==> config.mk <==
export PLATFORM = ihp-sg13g2
export DESIGN_NAME = hazard_controller
export DESIGN_NICKNAME = d
export VERILOG_FILES = /design/src/rtl/mips_pkg.sv /design/src/rtl/sat_counter.sv /design/src/rtl/hazard_controller.sv
export SDC_FILE = /design/constraint.sdc
export NUM_CORES = 1
export LEC_CHECK = 0
export BUFFER_PORTS_ARGS = -buffer_cell sg13g2_buf_2
export CAP_MARGIN = 20
export CORE_UTILIZATION = 37
export DETAILED_ROUTE_END_ITERATION = 10
export PLACE_DENSITY = 0.61
export SYNTH_ARGS = -nofsm -noshare
export SYNTH_HDL_FRONTEND = slang
export SYNTH_HIERARCHICAL = 1
export SYNTH_SLANG_ARGS = --single-unit
==> constraint.sdc <==
create_clock -name clock -period 2 [get_ports clock]
set_input_delay 0.1 -clock clock [delete_from_list [all_inputs] [get_ports clock]]
set_output_delay 0.1 -clock clock [all_outputs]
set_load 0.05 [all_outputs]
==> src/rtl/mips_pkg.sv <==
// rtl/mips_pkg.sv - shared constants and FSM encoding for the MIPS pipeline control blocks
package mips_pkg;

    localparam int REG_W = 5;

    localparam int DEF_STALL_CYCLES = 1;
    localparam int DEF_FLUSH_CYCLES = 2;

    typedef enum logic [1:0] {
        ST_RUN   = 2'd0,
        ST_STALL = 2'd1,
        ST_FLUSH = 2'd2
    } hz_state_t;

endpackage

==> src/rtl/sat_counter.sv <==
// rtl/sat_counter.sv - saturating up-counter with synchronous active-high reset
module sat_counter #(
    parameter int W = 32
) (
    input  logic         clock,
    input  logic         reset,
    input  logic         inc,
    output logic [W-1:0] count
);

    always_ff @(posedge clock) begin
        if (reset) begin
            count <= '0;
        end else if (inc && (count != '1)) begin
            count <= count + W'(1);
        end
    end

endmodule

==> src/rtl/hazard_controller.sv <==
// rtl/hazard_controller.sv - load-use stall and taken-branch flush sequencing for the 5-stage pipeline
module hazard_controller
    import mips_pkg::*;
#(
    parameter int STALL_CYCLES = DEF_STALL_CYCLES,
    parameter int FLUSH_CYCLES = DEF_FLUSH_CYCLES,
    parameter int CNT_W        = 32
) (
    input  logic             clock,
    input  logic             reset,
    input  logic             id_valid,
    input  logic [REG_W-1:0] id_rs,
    input  logic [REG_W-1:0] id_rt,
    input  logic             id_uses_rt,
    input  logic             ex_valid,
    input  logic             ex_mem_read,
    input  logic [REG_W-1:0] ex_rt,
    input  logic             ex_br_taken,
    output logic             d_h,
    output logic             c_h,
    output logic             if_id_write_en,
    output logic             if_id_flush,
    output logic             id_ex_flush,
    output logic [CNT_W-1:0] stall_count,
    output logic [CNT_W-1:0] redirect_count
);

    // cnt holds the number of window cycles still to run after the current one
    localparam int MAXC = (STALL_CYCLES > FLUSH_CYCLES) ? STALL_CYCLES : FLUSH_CYCLES;
    localparam int CW   = (MAXC > 2) ? $clog2(MAXC - 1) : 1;
    localparam logic [CW-1:0] STALL_RELOAD = (STALL_CYCLES > 1) ? CW'(STALL_CYCLES - 2) : '0;
    localparam logic [CW-1:0] FLUSH_RELOAD = (FLUSH_CYCLES > 1) ? CW'(FLUSH_CYCLES - 2) : '0;

    hz_state_t       state;
    logic [CW-1:0]   cnt;
    logic            hz;
    logic            br;

    assign hz = id_valid & ex_valid & ex_mem_read & (ex_rt != '0) &
                ((ex_rt == id_rs) | (id_uses_rt & (ex_rt == id_rt)));
    assign br = ex_valid & ex_br_taken;

    always_comb begin
        d_h            = 1'b0;
        c_h            = 1'b0;
        if_id_write_en = 1'b1;
        if_id_flush    = 1'b0;
        id_ex_flush    = 1'b0;
        if (!reset) begin
            if (br) begin
                c_h         = 1'b1;
                if_id_flush = 1'b1;
                id_ex_flush = 1'b1;
            end else begin
                case (state)
                    ST_FLUSH: begin
                        if_id_flush = 1'b1;
                        id_ex_flush = 1'b1;
                    end
                    ST_STALL: begin
                        d_h            = 1'b1;
                        if_id_write_en = 1'b0;
                        id_ex_flush    = 1'b1;
                    end
                    default: begin
                        if (hz) begin
                            d_h            = 1'b1;
                            if_id_write_en = 1'b0;
                            id_ex_flush    = 1'b1;
                        end
                    end
                endcase
            end
        end
    end

    always_ff @(posedge clock) begin
        if (reset) begin
            state <= ST_RUN;
            cnt   <= '0;
        end else if (br) begin
            if (FLUSH_CYCLES > 1) begin
                state <= ST_FLUSH;
                cnt   <= FLUSH_RELOAD;
            end else begin
                state <= ST_RUN;
            end
        end else begin
            case (state)
                ST_STALL, ST_FLUSH: begin
                    if (cnt == '0) begin
                        state <= ST_RUN;
                    end else begin
                        cnt <= cnt - CW'(1);
                    end
                end
                default: begin
                    if (hz && (STALL_CYCLES > 1)) begin
                        state <= ST_STALL;
                        cnt   <= STALL_RELOAD;
                    end
                end
            endcase
        end
    end

    sat_counter #(.W(CNT_W)) u_stall_cnt (
        .clock (clock),
        .reset (reset),
        .inc   (d_h),
        .count (stall_count)
    );

    sat_counter #(.W(CNT_W)) u_redirect_cnt (
        .clock (clock),
        .reset (reset),
        .inc   (c_h),
        .count (redirect_count)
    );

endmodule

Yosys cells after proc, flatten, opt, wreduce, memory -nomap -nowiden
Index checks and enable logic that the tools add are counted.
W data, S select, Z words.

storage, ports and cells
  flip-flop bits (word level) = 66
  input port bits = 22
  output and inout port bits = 69

operators by class
  add/sub/neg operators = 3
  equality and inequality tests = 5
  multiplexer cells = 20
  bitwise operators = 7
  reduce and logical (&&, ||, !) cells = 6

operator list
  cell                     number
  $add A32 B1 Y32 const B  2
  $ne A32 B32 Y1 const B   2
  $mux W1                  17
  $eq A5 B5 Y1             2
  $and A1 B1 Y1            6
  $mux W2                  3
  $reduce_bool A5 Y1       1
  $logic_and A1 B1 Y1      2
  $ne A2 B1 Y1 const B     1
  $reduce_and A2 Y1        1
  $reduce_bool A2 Y1       1
  $reduce_or A2 Y1         1
  $or A1 B1 Y1             1
  $sub A1 B1 Y1 const B    1

Logic depth before layout (Yosys ltp)
Gate-level depths: netlist of the first run.

  word-level depth = 9
  depth in mapped cells = 11
  gate-level depth less buffers = 9

Hierarchy
The synthesis of the first run kept the hierarchy.

by module, submodules not included
  module             times used  cells each  area an instance (um2)  sequential area each (um2)
  sat_counter        2           193         3,169.8                 1,567.6
  hazard_controller  1           31          395.5                   49.0

Worst setup path after synthesis of the first run
No wires, ideal clock.

  kind = input to register
  start point = in ex_rt[0]
  end point = reg u_stall_cnt.count[27]
  library setup time = 0.127 ns
  data arrival time = 2.134 ns
  required time = 1.873 ns
  slack = -0.261 ns
  stages on the path = 11
  path buffers = 2
  cell sequence = xor2_1 -> nor4_2 -> a22oi_1 -> nor3_1 -> nand2_1 -> nor4_2 -> buf_4 -> nand4_1 -> buf_2 -> or3_2 -> a21oi_1

on the way
  longest elaborated chain between the ends = 9
  elaborated cells on any way between the ends = 12
  those cells by class = 2 x eq/ne; 4 x mux; 4 x bitwise; 2 x reduce/logical

RTL lines
  element                  RTL line                 text
  start: declaration       hazard_controller.sv:17  input logic [REG_W-1:0] ex_rt,
  $eq A5 B5 Y1             hazard_controller.sv:40  ((ex_rt == id_rs) | (id_uses_rt & (ex_rt == id_rt)));
  $and A1 B1 Y1            hazard_controller.sv:40
  $or A1 B1 Y1             hazard_controller.sv:40
  $and A1 B1 Y1 (*)        hazard_controller.sv:39  assign hz = id_valid & ex_valid & ex_mem_read & (ex_rt != '0) &
  $mux W1 (*)              hazard_controller.sv:66  if (hz) begin
  $mux W1 (*)              --
  $mux W1 (*)              hazard_controller.sv:50  if (br) begin
  $mux W1 (*)              hazard_controller.sv:49  if (!reset) begin
  net d_h                  hazard_controller.sv:19  output logic d_h,
  $logic_and A1 B1 Y1 (*)  sat_counter.sv:14        end else if (inc && (count != '1)) begin
  end signal: assignment   sat_counter.sv:15        count <= count + W'(1);
  end: declaration         sat_counter.sv:8         output logic [W-1:0] count

The timed path passes the listed nets; every way through them passes the cells marked *.
A chain may end at the register's enable or synchronous reset.

Final worst setup path of the first run
  start point = in reset
  end point = reg u_stall_cnt.count[27]

on the way
  longest elaborated chain between the ends = 2

RTL lines
  element              RTL line                 text
  start: declaration   hazard_controller.sv:10  input logic reset,
  $mux W1              hazard_controller.sv:49
  $logic_and A1 B1 Y1  sat_counter.sv:14

Several ways; a longest one is shown, not always the timed one.

==> results.sh, run 1 <==
export IMPL_post_route_period_util_pct=93.1
export IMPL_synth_seq_area_share_pct=47.3
export IMPL_final_cell_count_no_fill=614
export IMPL_power_leakage_nw=608
export IMPL_setup_violations_final=0
export IMPL_slowest_cell_delay_on_critical_path_ns=0.36
export IMPL_worstPathRequired_ns=2.21
export IMPL_fp_dieArea_sq_um=28900
export IMPL_rows=35
export IMPL_finish_utilization_pct=48.1
export IMPL_crit_top_cell="sg13g2_nand4_1"
export IMPL_clkSlewWorstSetupHoldPaths_ns=0.03
export IMPL_via_count=3377
export IMPL_crit_buf_inv=4
export IMPL_cp_arrival_ns=2.07
export IMPL_synth_area_mux_share_pct=0
export IMPL_fin_hold_ws_ns=0.130
export IMPL_hold_class="input port to flip-flop"
export IMPL_count_of_mapped_cells_out_of_synthesis=417
export IMPL_drt_iter0_markers=155
export IMPL_antenna_found_initial=0
export IMPL_synth_xor_area_share_pct=6.47
export IMPL_start_util_pct=37.9
export IMPL_first_global_vias=3391
export IMPL_synth_distinct_cells=33
export IMPL_grt_setup_unrepaired="no"
export IMPL_route_final_wire_length_um=13000
export IMPL_dp_cells=579
export IMPL_power_ir_vdd_worst_uv=5980
export IMPL_cts_root_buffer="sg13g2_buf_4"
export IMPL_globalRoute_totalOverflow=0
export IMPL_num_cts_buffers=17
export IMPL_dieHeight_um=170
export IMPL_critPathSlowestCell="sg13g2_dlygate4sd3_1"
export IMPL_worstSetupEndpointType="flip-flop"
export IMPL_grt_max_degree=17
export IMPL_post_synthesis_to_final_layout_area_growth_pct=27.0
export IMPL_synth_seq_cells=65
export IMPL_worst_slew_margin_rel_pct=86.5
export IMPL_grt_usage_pct=6.31
export IMPL_clock_tree_htree_level_count=4
export IMPL_routedWlPerCell_um=21.2
export IMPL_post_route_min_period_ns=1.86
export IMPL_yosys_area_top_type="sg13g2_dfrbpq_1"
export IMPL_final_design_area_no_fill_sq_um=8550
export IMPL_chipWidth_um=170
export IMPL_cts_root_to_sink_buffers=2
export IMPL_fanout_violations=1
export IMPL_area_taken_by_multi_input_logic_gates_sq_um=3230
export IMPL_post_synth_instance_area_sq_um=6740
export IMPL_drive_gt1_share_pct=22.8
export IMPL_tritoncts_num_sinks=65
export IMPL_fraction_of_the_mapped_netlist_area_in_simple_logic_gates_pct=29.3
export IMPL_gp_congestion=0.488
export IMPL_critPathTopFamily="simple AND/OR/NAND/NOR gates"
export IMPL_place_detailed_hpwl_um=10300
export IMPL_cells_taking_the_most_area_after_synthesis="sg13g2_dfrbpq_1 (47%), sg13g2_o21ai_1 (5.3%), sg13g2_xor2_1 (4.1%)"
export IMPL_maxCapViolCount=0
export IMPL_setup_worst_path_start_class="input port"
export IMPL_worst_skew_pair_late_latency_ns=0.33
export IMPL_criticalPathCategory="input port to flip-flop"
export IMPL_timing_hold_violations_final=0
export IMPL_critical_path_peak_fanout=8
export IMPL_violations="fanout limit"
export IMPL_dominant_combinational_cell_family_by_area_after_synthesis="simple AND/OR/NAND/NOR gates"
export IMPL_netlist_area_leader_share_pct=47.3
export IMPL_tritoncts="built"
export IMPL_tightest_slew_ns=0.340
export IMPL_skew_ns=0.00759
export IMPL_synth_compound_gate_area_share_pct=12.1
export IMPL_core_sq_um=17800
export IMPL_detail_route_first_pass_iterations=4
export IMPL_setup_total_negative_slack_ns=0
export IMPL_ctsResizeCount=0
export IMPL_final_fill_count=1088
export IMPL_maxSlewViolCount=0
export IMPL_seqCellArea_sq_um=3180
export IMPL_ys_warn_count=5
export IMPL_power_density_cells_nw_per_um2=335
export IMPL_drcViolationCount=0
export IMPL_cp_cell_sequence="dlygate4sd3_1 > buf_2 > inv_1 > nand4_1 > a21o_1 > nor3_2 > nand2_1 > nor4_2 > nand4_1 > buf_1 > or3_2 > a21oi_1"
export IMPL_dpl_instance_area_sq_um=8030
export IMPL_avgSynthCellArea_sq_um=16.2
export IMPL_ant_nets=0
export IMPL_tap_cell_count=0
export IMPL_status="complete, but fails checks"
export IMPL_timing_reg2reg_setup_slack_ns=0.41
export IMPL_vias_per_cell=5.50
export IMPL_grt_pass1_wl_um=21100
export IMPL_max_clock_freq_mhz=537
export IMPL_nets=623
export IMPL_floorplan_io_pins=91
export IMPL_buffer_ports_inserted=90
export IMPL_insertedDiodeCount=0
## routing by layer
metal,vias to the layer above,GRT usage (%),wire length (um)
Metal1,1844,-,-
Metal2,1492,15.9,7270
Metal3,41,9.97,5640
Metal4,0,0,116
Metal5,-,0,0
## synthesized netlist by cell type (all sizes together)
cell,n
xor2,19
nor4,8
buf,14
a21o,1
dfrbpq,65
a22oi,1
nand2b,4
nand2,27
nor2b,4
or2,4
or3,25
xnor2,11
o21ai,39
inv,28
and3,8
nor2,29
tiehi,3
a221oi,4
nand3,22
and4,6
nor3,18
nand4,25
a21oi,37
nand3b,2
and2,13
## sequential cells by signal, summed over array words and instances, names as in the netlist
| register | count |
|---|---|
| u_stall_cnt/count | 32 |
| u_redirect_cnt/count | 32 |
| state | 1 |
## per-stage QoR
step / worst slack (ns) / total power [W]
after global routing: 0.0180 / 0.00297
final: 0.139 / 0.00287
after floorplan: 0.0698 / 0.00183
after global placement: 0.159 / 0.00186
after detailed placement: 0.136 / 0.00186
after CTS: 0.121 / 0.00290
## final timing paths
kind                               to  cells after the start                startpoint
max             u_stall_cnt/count[27]                     12                     reset
min reg2reg  u_redirect_cnt/count[18]                      2  u_redirect_cnt/count[18]
min           u_redirect_cnt/count[0]                      4               ex_br_taken
max reg2reg     u_stall_cnt/count[27]                      7     u_stall_cnt/count[10]
## repair_timing
item | CTS | global route
setup buffers | 0 | 0
endpoints found under the setup margin | 0 | 9
hold buffers | 3 | 0
hold endpoints to repair | 5 | 0
## cells by family after synthesis
kind of cell,after synthesis
buffers and inverters,42
AO/OA/AOI/OAI,82
XOR/XNOR,30
flip-flops,65
AND/OR/NAND/NOR,195
other,3
## area by class of cell
class / instances / share of cell area (%)
Multi-Input combinational cell: 307 / 37.8
Inverter: 28 / 1.78
Timing Repair Buffer: 117 / 12.2
Tie cell: 65 / 5.52
Clock buffer: 17 / 4.58
Sequential cell: 65 / 37.2
Clock inverter: 15 / 0.955
## worst register-to-register path: stages, from the launching register on
cell	delay, ns
sg13g2_dfrbpq_1	0.25
sg13g2_nand4_1	0.28
sg13g2_nor3_2	0.18
sg13g2_buf_1	0.19
sg13g2_nand4_1	0.16
sg13g2_buf_1	0.16
sg13g2_or3_2	0.18
sg13g2_a21oi_1	0.07
## cells in the final DEF, fill, tap and decap left out
cell | Yosys | layout
sg13g2_and4_2 | 4 | 4
sg13g2_buf_8 | 2 | 16
sg13g2_nor3_1 | 15 | 14
sg13g2_dlygate4sd3_1 | 0 | 3
sg13g2_buf_1 | 8 | 24
sg13g2_a221oi_1 | 4 | 4
sg13g2_a21o_1 | 1 | 1
sg13g2_a22oi_1 | 1 | 1
sg13g2_nor3_2 | 3 | 4
sg13g2_and2_1 | 13 | 13
sg13g2_xor2_1 | 19 | 19
sg13g2_and4_1 | 2 | 2
sg13g2_xnor2_1 | 11 | 11
sg13g2_or3_2 | 14 | 14
sg13g2_nand2b_1 | 4 | 4
sg13g2_o21ai_1 | 39 | 39
sg13g2_nor2b_1 | 4 | 4
sg13g2_a21oi_1 | 29 | 29
sg13g2_and3_1 | 8 | 8
sg13g2_inv_1 | 28 | 43
sg13g2_nor4_2 | 3 | 3
sg13g2_nand4_1 | 25 | 25
sg13g2_dfrbpq_1 | 65 | 65
sg13g2_buf_2 | 2 | 90
sg13g2_or3_1 | 11 | 11
sg13g2_nand3b_1 | 2 | 2
sg13g2_nor2_1 | 29 | 29
sg13g2_nand2_1 | 27 | 27
sg13g2_or2_1 | 4 | 4
sg13g2_a21oi_2 | 8 | 8
sg13g2_nand3_1 | 22 | 22
sg13g2_buf_4 | 2 | 1
sg13g2_tiehi | 3 | 65
sg13g2_nor4_1 | 5 | 5
## report_power, final
group | internal (W) | switching, W | total [W]
Clock | 0.000625 | 0.000394 | 0.00102
Combinational | 0.0000310 | 0.0000550 | 0.0000861
Sequential | 0.00176 | 0.00000148 | 0.00176
(Power assumes the default switching activity.)
==> run 2, diff against run 1 <==
--- a/config.mk
+++ b/config.mk
@@ -5,7 +5,7 @@
 export SDC_FILE = /design/constraint.sdc
 export NUM_CORES = 1
 export LEC_CHECK = 0
-export BUFFER_PORTS_ARGS = -buffer_cell sg13g2_buf_2
+export BUFFER_PORTS_ARGS = -buffer_cell sg13g2_buf_4
 export CAP_MARGIN = 20
 export CORE_UTILIZATION = 37
 export DETAILED_ROUTE_END_ITERATION = 10
==> results.sh, run 2 (synthesis results as in run 1) <==
export IMPL_drive_gt1_share_pct=22.8
export IMPL_insertedDiodeCount=0
export IMPL_power_leakage_nw=588
export IMPL_crit_reg2reg_launch="u_redirect_cnt/count[10]"
export IMPL_cp_cell_sequence="dlygate4sd3_1 > buf_4 > inv_1 > nand4_1 > a21o_1 > nor3_2 > nand2_1 > nor4_2 > buf_2 > buf_1 > nand4_1 > xor2_1 > nor2_1"
export IMPL_num_cts_buffers=17
export IMPL_max_clock_freq_mhz=562
export IMPL_ant_nets=0
export IMPL_crit_buf_inv=5
export IMPL_final_design_area_no_fill_sq_um=9080
export IMPL_post_synthesis_to_final_layout_area_growth_pct=34.8
export IMPL_fp_dieArea_sq_um=28900
export IMPL_place_detailed_hpwl_um=10600
export IMPL_timing_hold_worst_start="ex_br_taken"
export IMPL_drcViolationCount=0
export IMPL_floorplan_io_pins=91
export IMPL_core_sq_um=17800
export IMPL_worstHoldEndpoint="u_redirect_cnt/count[0]"
export IMPL_worstPathRequired_ns=2.20
export IMPL_fin_hold_ws_ns=0.127
export IMPL_finish_utilization_pct=51.1
export IMPL_routedWlPerCell_um=21.5
export IMPL_globalRoute_totalOverflow=0
export IMPL_buffer_ports_inserted=90
export IMPL_rows=35
export IMPL_nets=628
export IMPL_gp_congestion=0.490
export IMPL_status="complete, but fails checks"
export IMPL_dpl_instance_area_sq_um=8540
export IMPL_chipWidth_um=170
export IMPL_critical_path_peak_fanout=7
export IMPL_regToRegEndpoint="u_redirect_cnt/count[24]"
export IMPL_grt_setup_unrepaired="no"
export IMPL_vias_per_cell=5.43
export IMPL_crit_top_cell="sg13g2_nand4_1"
export IMPL_grt_max_degree=17
export IMPL_first_global_vias=3444
export IMPL_timing_hold_violations_final=0
export IMPL_grt_usage_pct=6.58
export IMPL_grt_pass1_wl_um=21900
export IMPL_tightest_slew_ns=0.361
export IMPL_tritoncts="built"
export IMPL_timing_reg2reg_setup_slack_ns=0.42
export IMPL_fanout_violations=1
export IMPL_detail_route_first_pass_iterations=4
export IMPL_cts_root_to_sink_buffers=2
export IMPL_tritoncts_num_sinks=65
export IMPL_final_common_cell="sg13g2_buf_4"
export IMPL_maxSlewViolCount=0
export IMPL_via_count=3359
export IMPL_hold_class="input port to flip-flop"
export IMPL_reg_top3="u_redirect_cnt/count (32), u_stall_cnt/count (32), state (1)"
export IMPL_maxCapViolCount=0
export IMPL_power_density_cells_nw_per_um2=317
export IMPL_cts_root_buffer="sg13g2_buf_4"
export IMPL_ff2ff_path_depth=6
export IMPL_skew_ns=0.00733
export IMPL_critPathTopFamily="buffers and inverters"
export IMPL_power_ir_vdd_worst_uv=2510
export IMPL_criticalPathCategory="input port to flip-flop"
export IMPL_setup_worst_path_start_class="input port"
export IMPL_holdPathStages=4
export IMPL_slowest_cell_delay_on_critical_path_ns=0.36
export IMPL_worst_slew_margin_rel_pct=85.6
export IMPL_post_route_period_util_pct=88.9
export IMPL_start_util_pct=37.9
export IMPL_violations="fanout limit"
export IMPL_route_final_wire_length_um=13300
export IMPL_clkSlewWorstSetupHoldPaths_ns=0.03
export IMPL_worstSetupEndpointType="flip-flop"
export IMPL_post_route_min_period_ns=1.78
export IMPL_dieHeight_um=170
export IMPL_critPathSlowestCell="sg13g2_dlygate4sd3_1"
export IMPL_setup_violations_final=0
export IMPL_commonest_cells_after_routing_fill_and_taps_aside="sg13g2_buf_4 (91), sg13g2_dfrbpq_1 (65), sg13g2_tiehi (65), sg13g2_inv_1 (43), sg13g2_o21ai_1 (39)"
export IMPL_clock_tree_htree_level_count=4
export IMPL_drt_iter0_markers=125
export IMPL_antenna_found_initial=0
export IMPL_design_power_total_w=0.00288
export IMPL_cp_arrival_ns=1.98
export IMPL_tap_cell_count=0
export IMPL_worst_skew_pair_late_latency_ns=0.33
export IMPL_setup_total_negative_slack_ns=0
export IMPL_ctsResizeCount=0
==> run 2: through the flow <==
stage	std cells	worst slack, ns
after global placement	582	0.142
after floorplan	479	0.0698
after detailed placement	582	0.130
final	619	0.221
after global routing	619	0.0712
after CTS	617	0.131
==> run 2: per-layer routing <==
layer / wire [um] / vias up / GRT usage [%]
Metal1: - / 1856 / -
Metal2: 7480 / 1476 / 16.9
Metal3: 5690 / 27 / 10.2
Metal4: 152 / 0 / 0
Metal5: 0 / - / 0
==> run 2: cell type report <==
type                       count  area [sq um]
clock buffer                  17           392
clock inverter                15          81.6
fill                        1057          8700
inverter                      28           152
multi-input combinational    307          3230
sequential                    65          3180
tie                           65           472
timing repair buffer         122          1570
==> run 2: how the worst max path moves through the flow <==
stage | start | to | cells past startpoint
finish | reset | u_stall_cnt/count[21] | 13
global route | reset | u_stall_cnt/count[21] | 13
CTS | reset | u_stall_cnt/count[21] | 12
detailed placement | ex_rt[0] | u_stall_cnt/count[15] | 11
global placement | ex_rt[0] | u_stall_cnt/count[27] | 11
floorplan | ex_rt[0] | u_stall_cnt/count[27] | 11
==> run 2: repair_timing <==
| item | 4_1_cts | 5_1_grt |
|---|---|---|
| setup buffers | 0 | 2 |
| endpoints found under the hold margin | 3 | 0 |
| hold buffers | 3 | 0 |
| endpoints found under the setup margin | 0 | 9 |
==> run 2: power by group <==
group          switching, W  internal (W)
Combinational     0.0000556     0.0000420
Sequential       0.00000160       0.00176
Clock              0.000395      0.000625
Total              0.000453       0.00243
==> run 2: worst register-to-register path: cells and delay by family (launching register included) <==
kind	cells	stage delay, ns
DFF	1	0.26
buffers and inverters	1	0.18
and+or+nand+nor	4	0.96
AOI/OAI and AO/OA	1	0.07
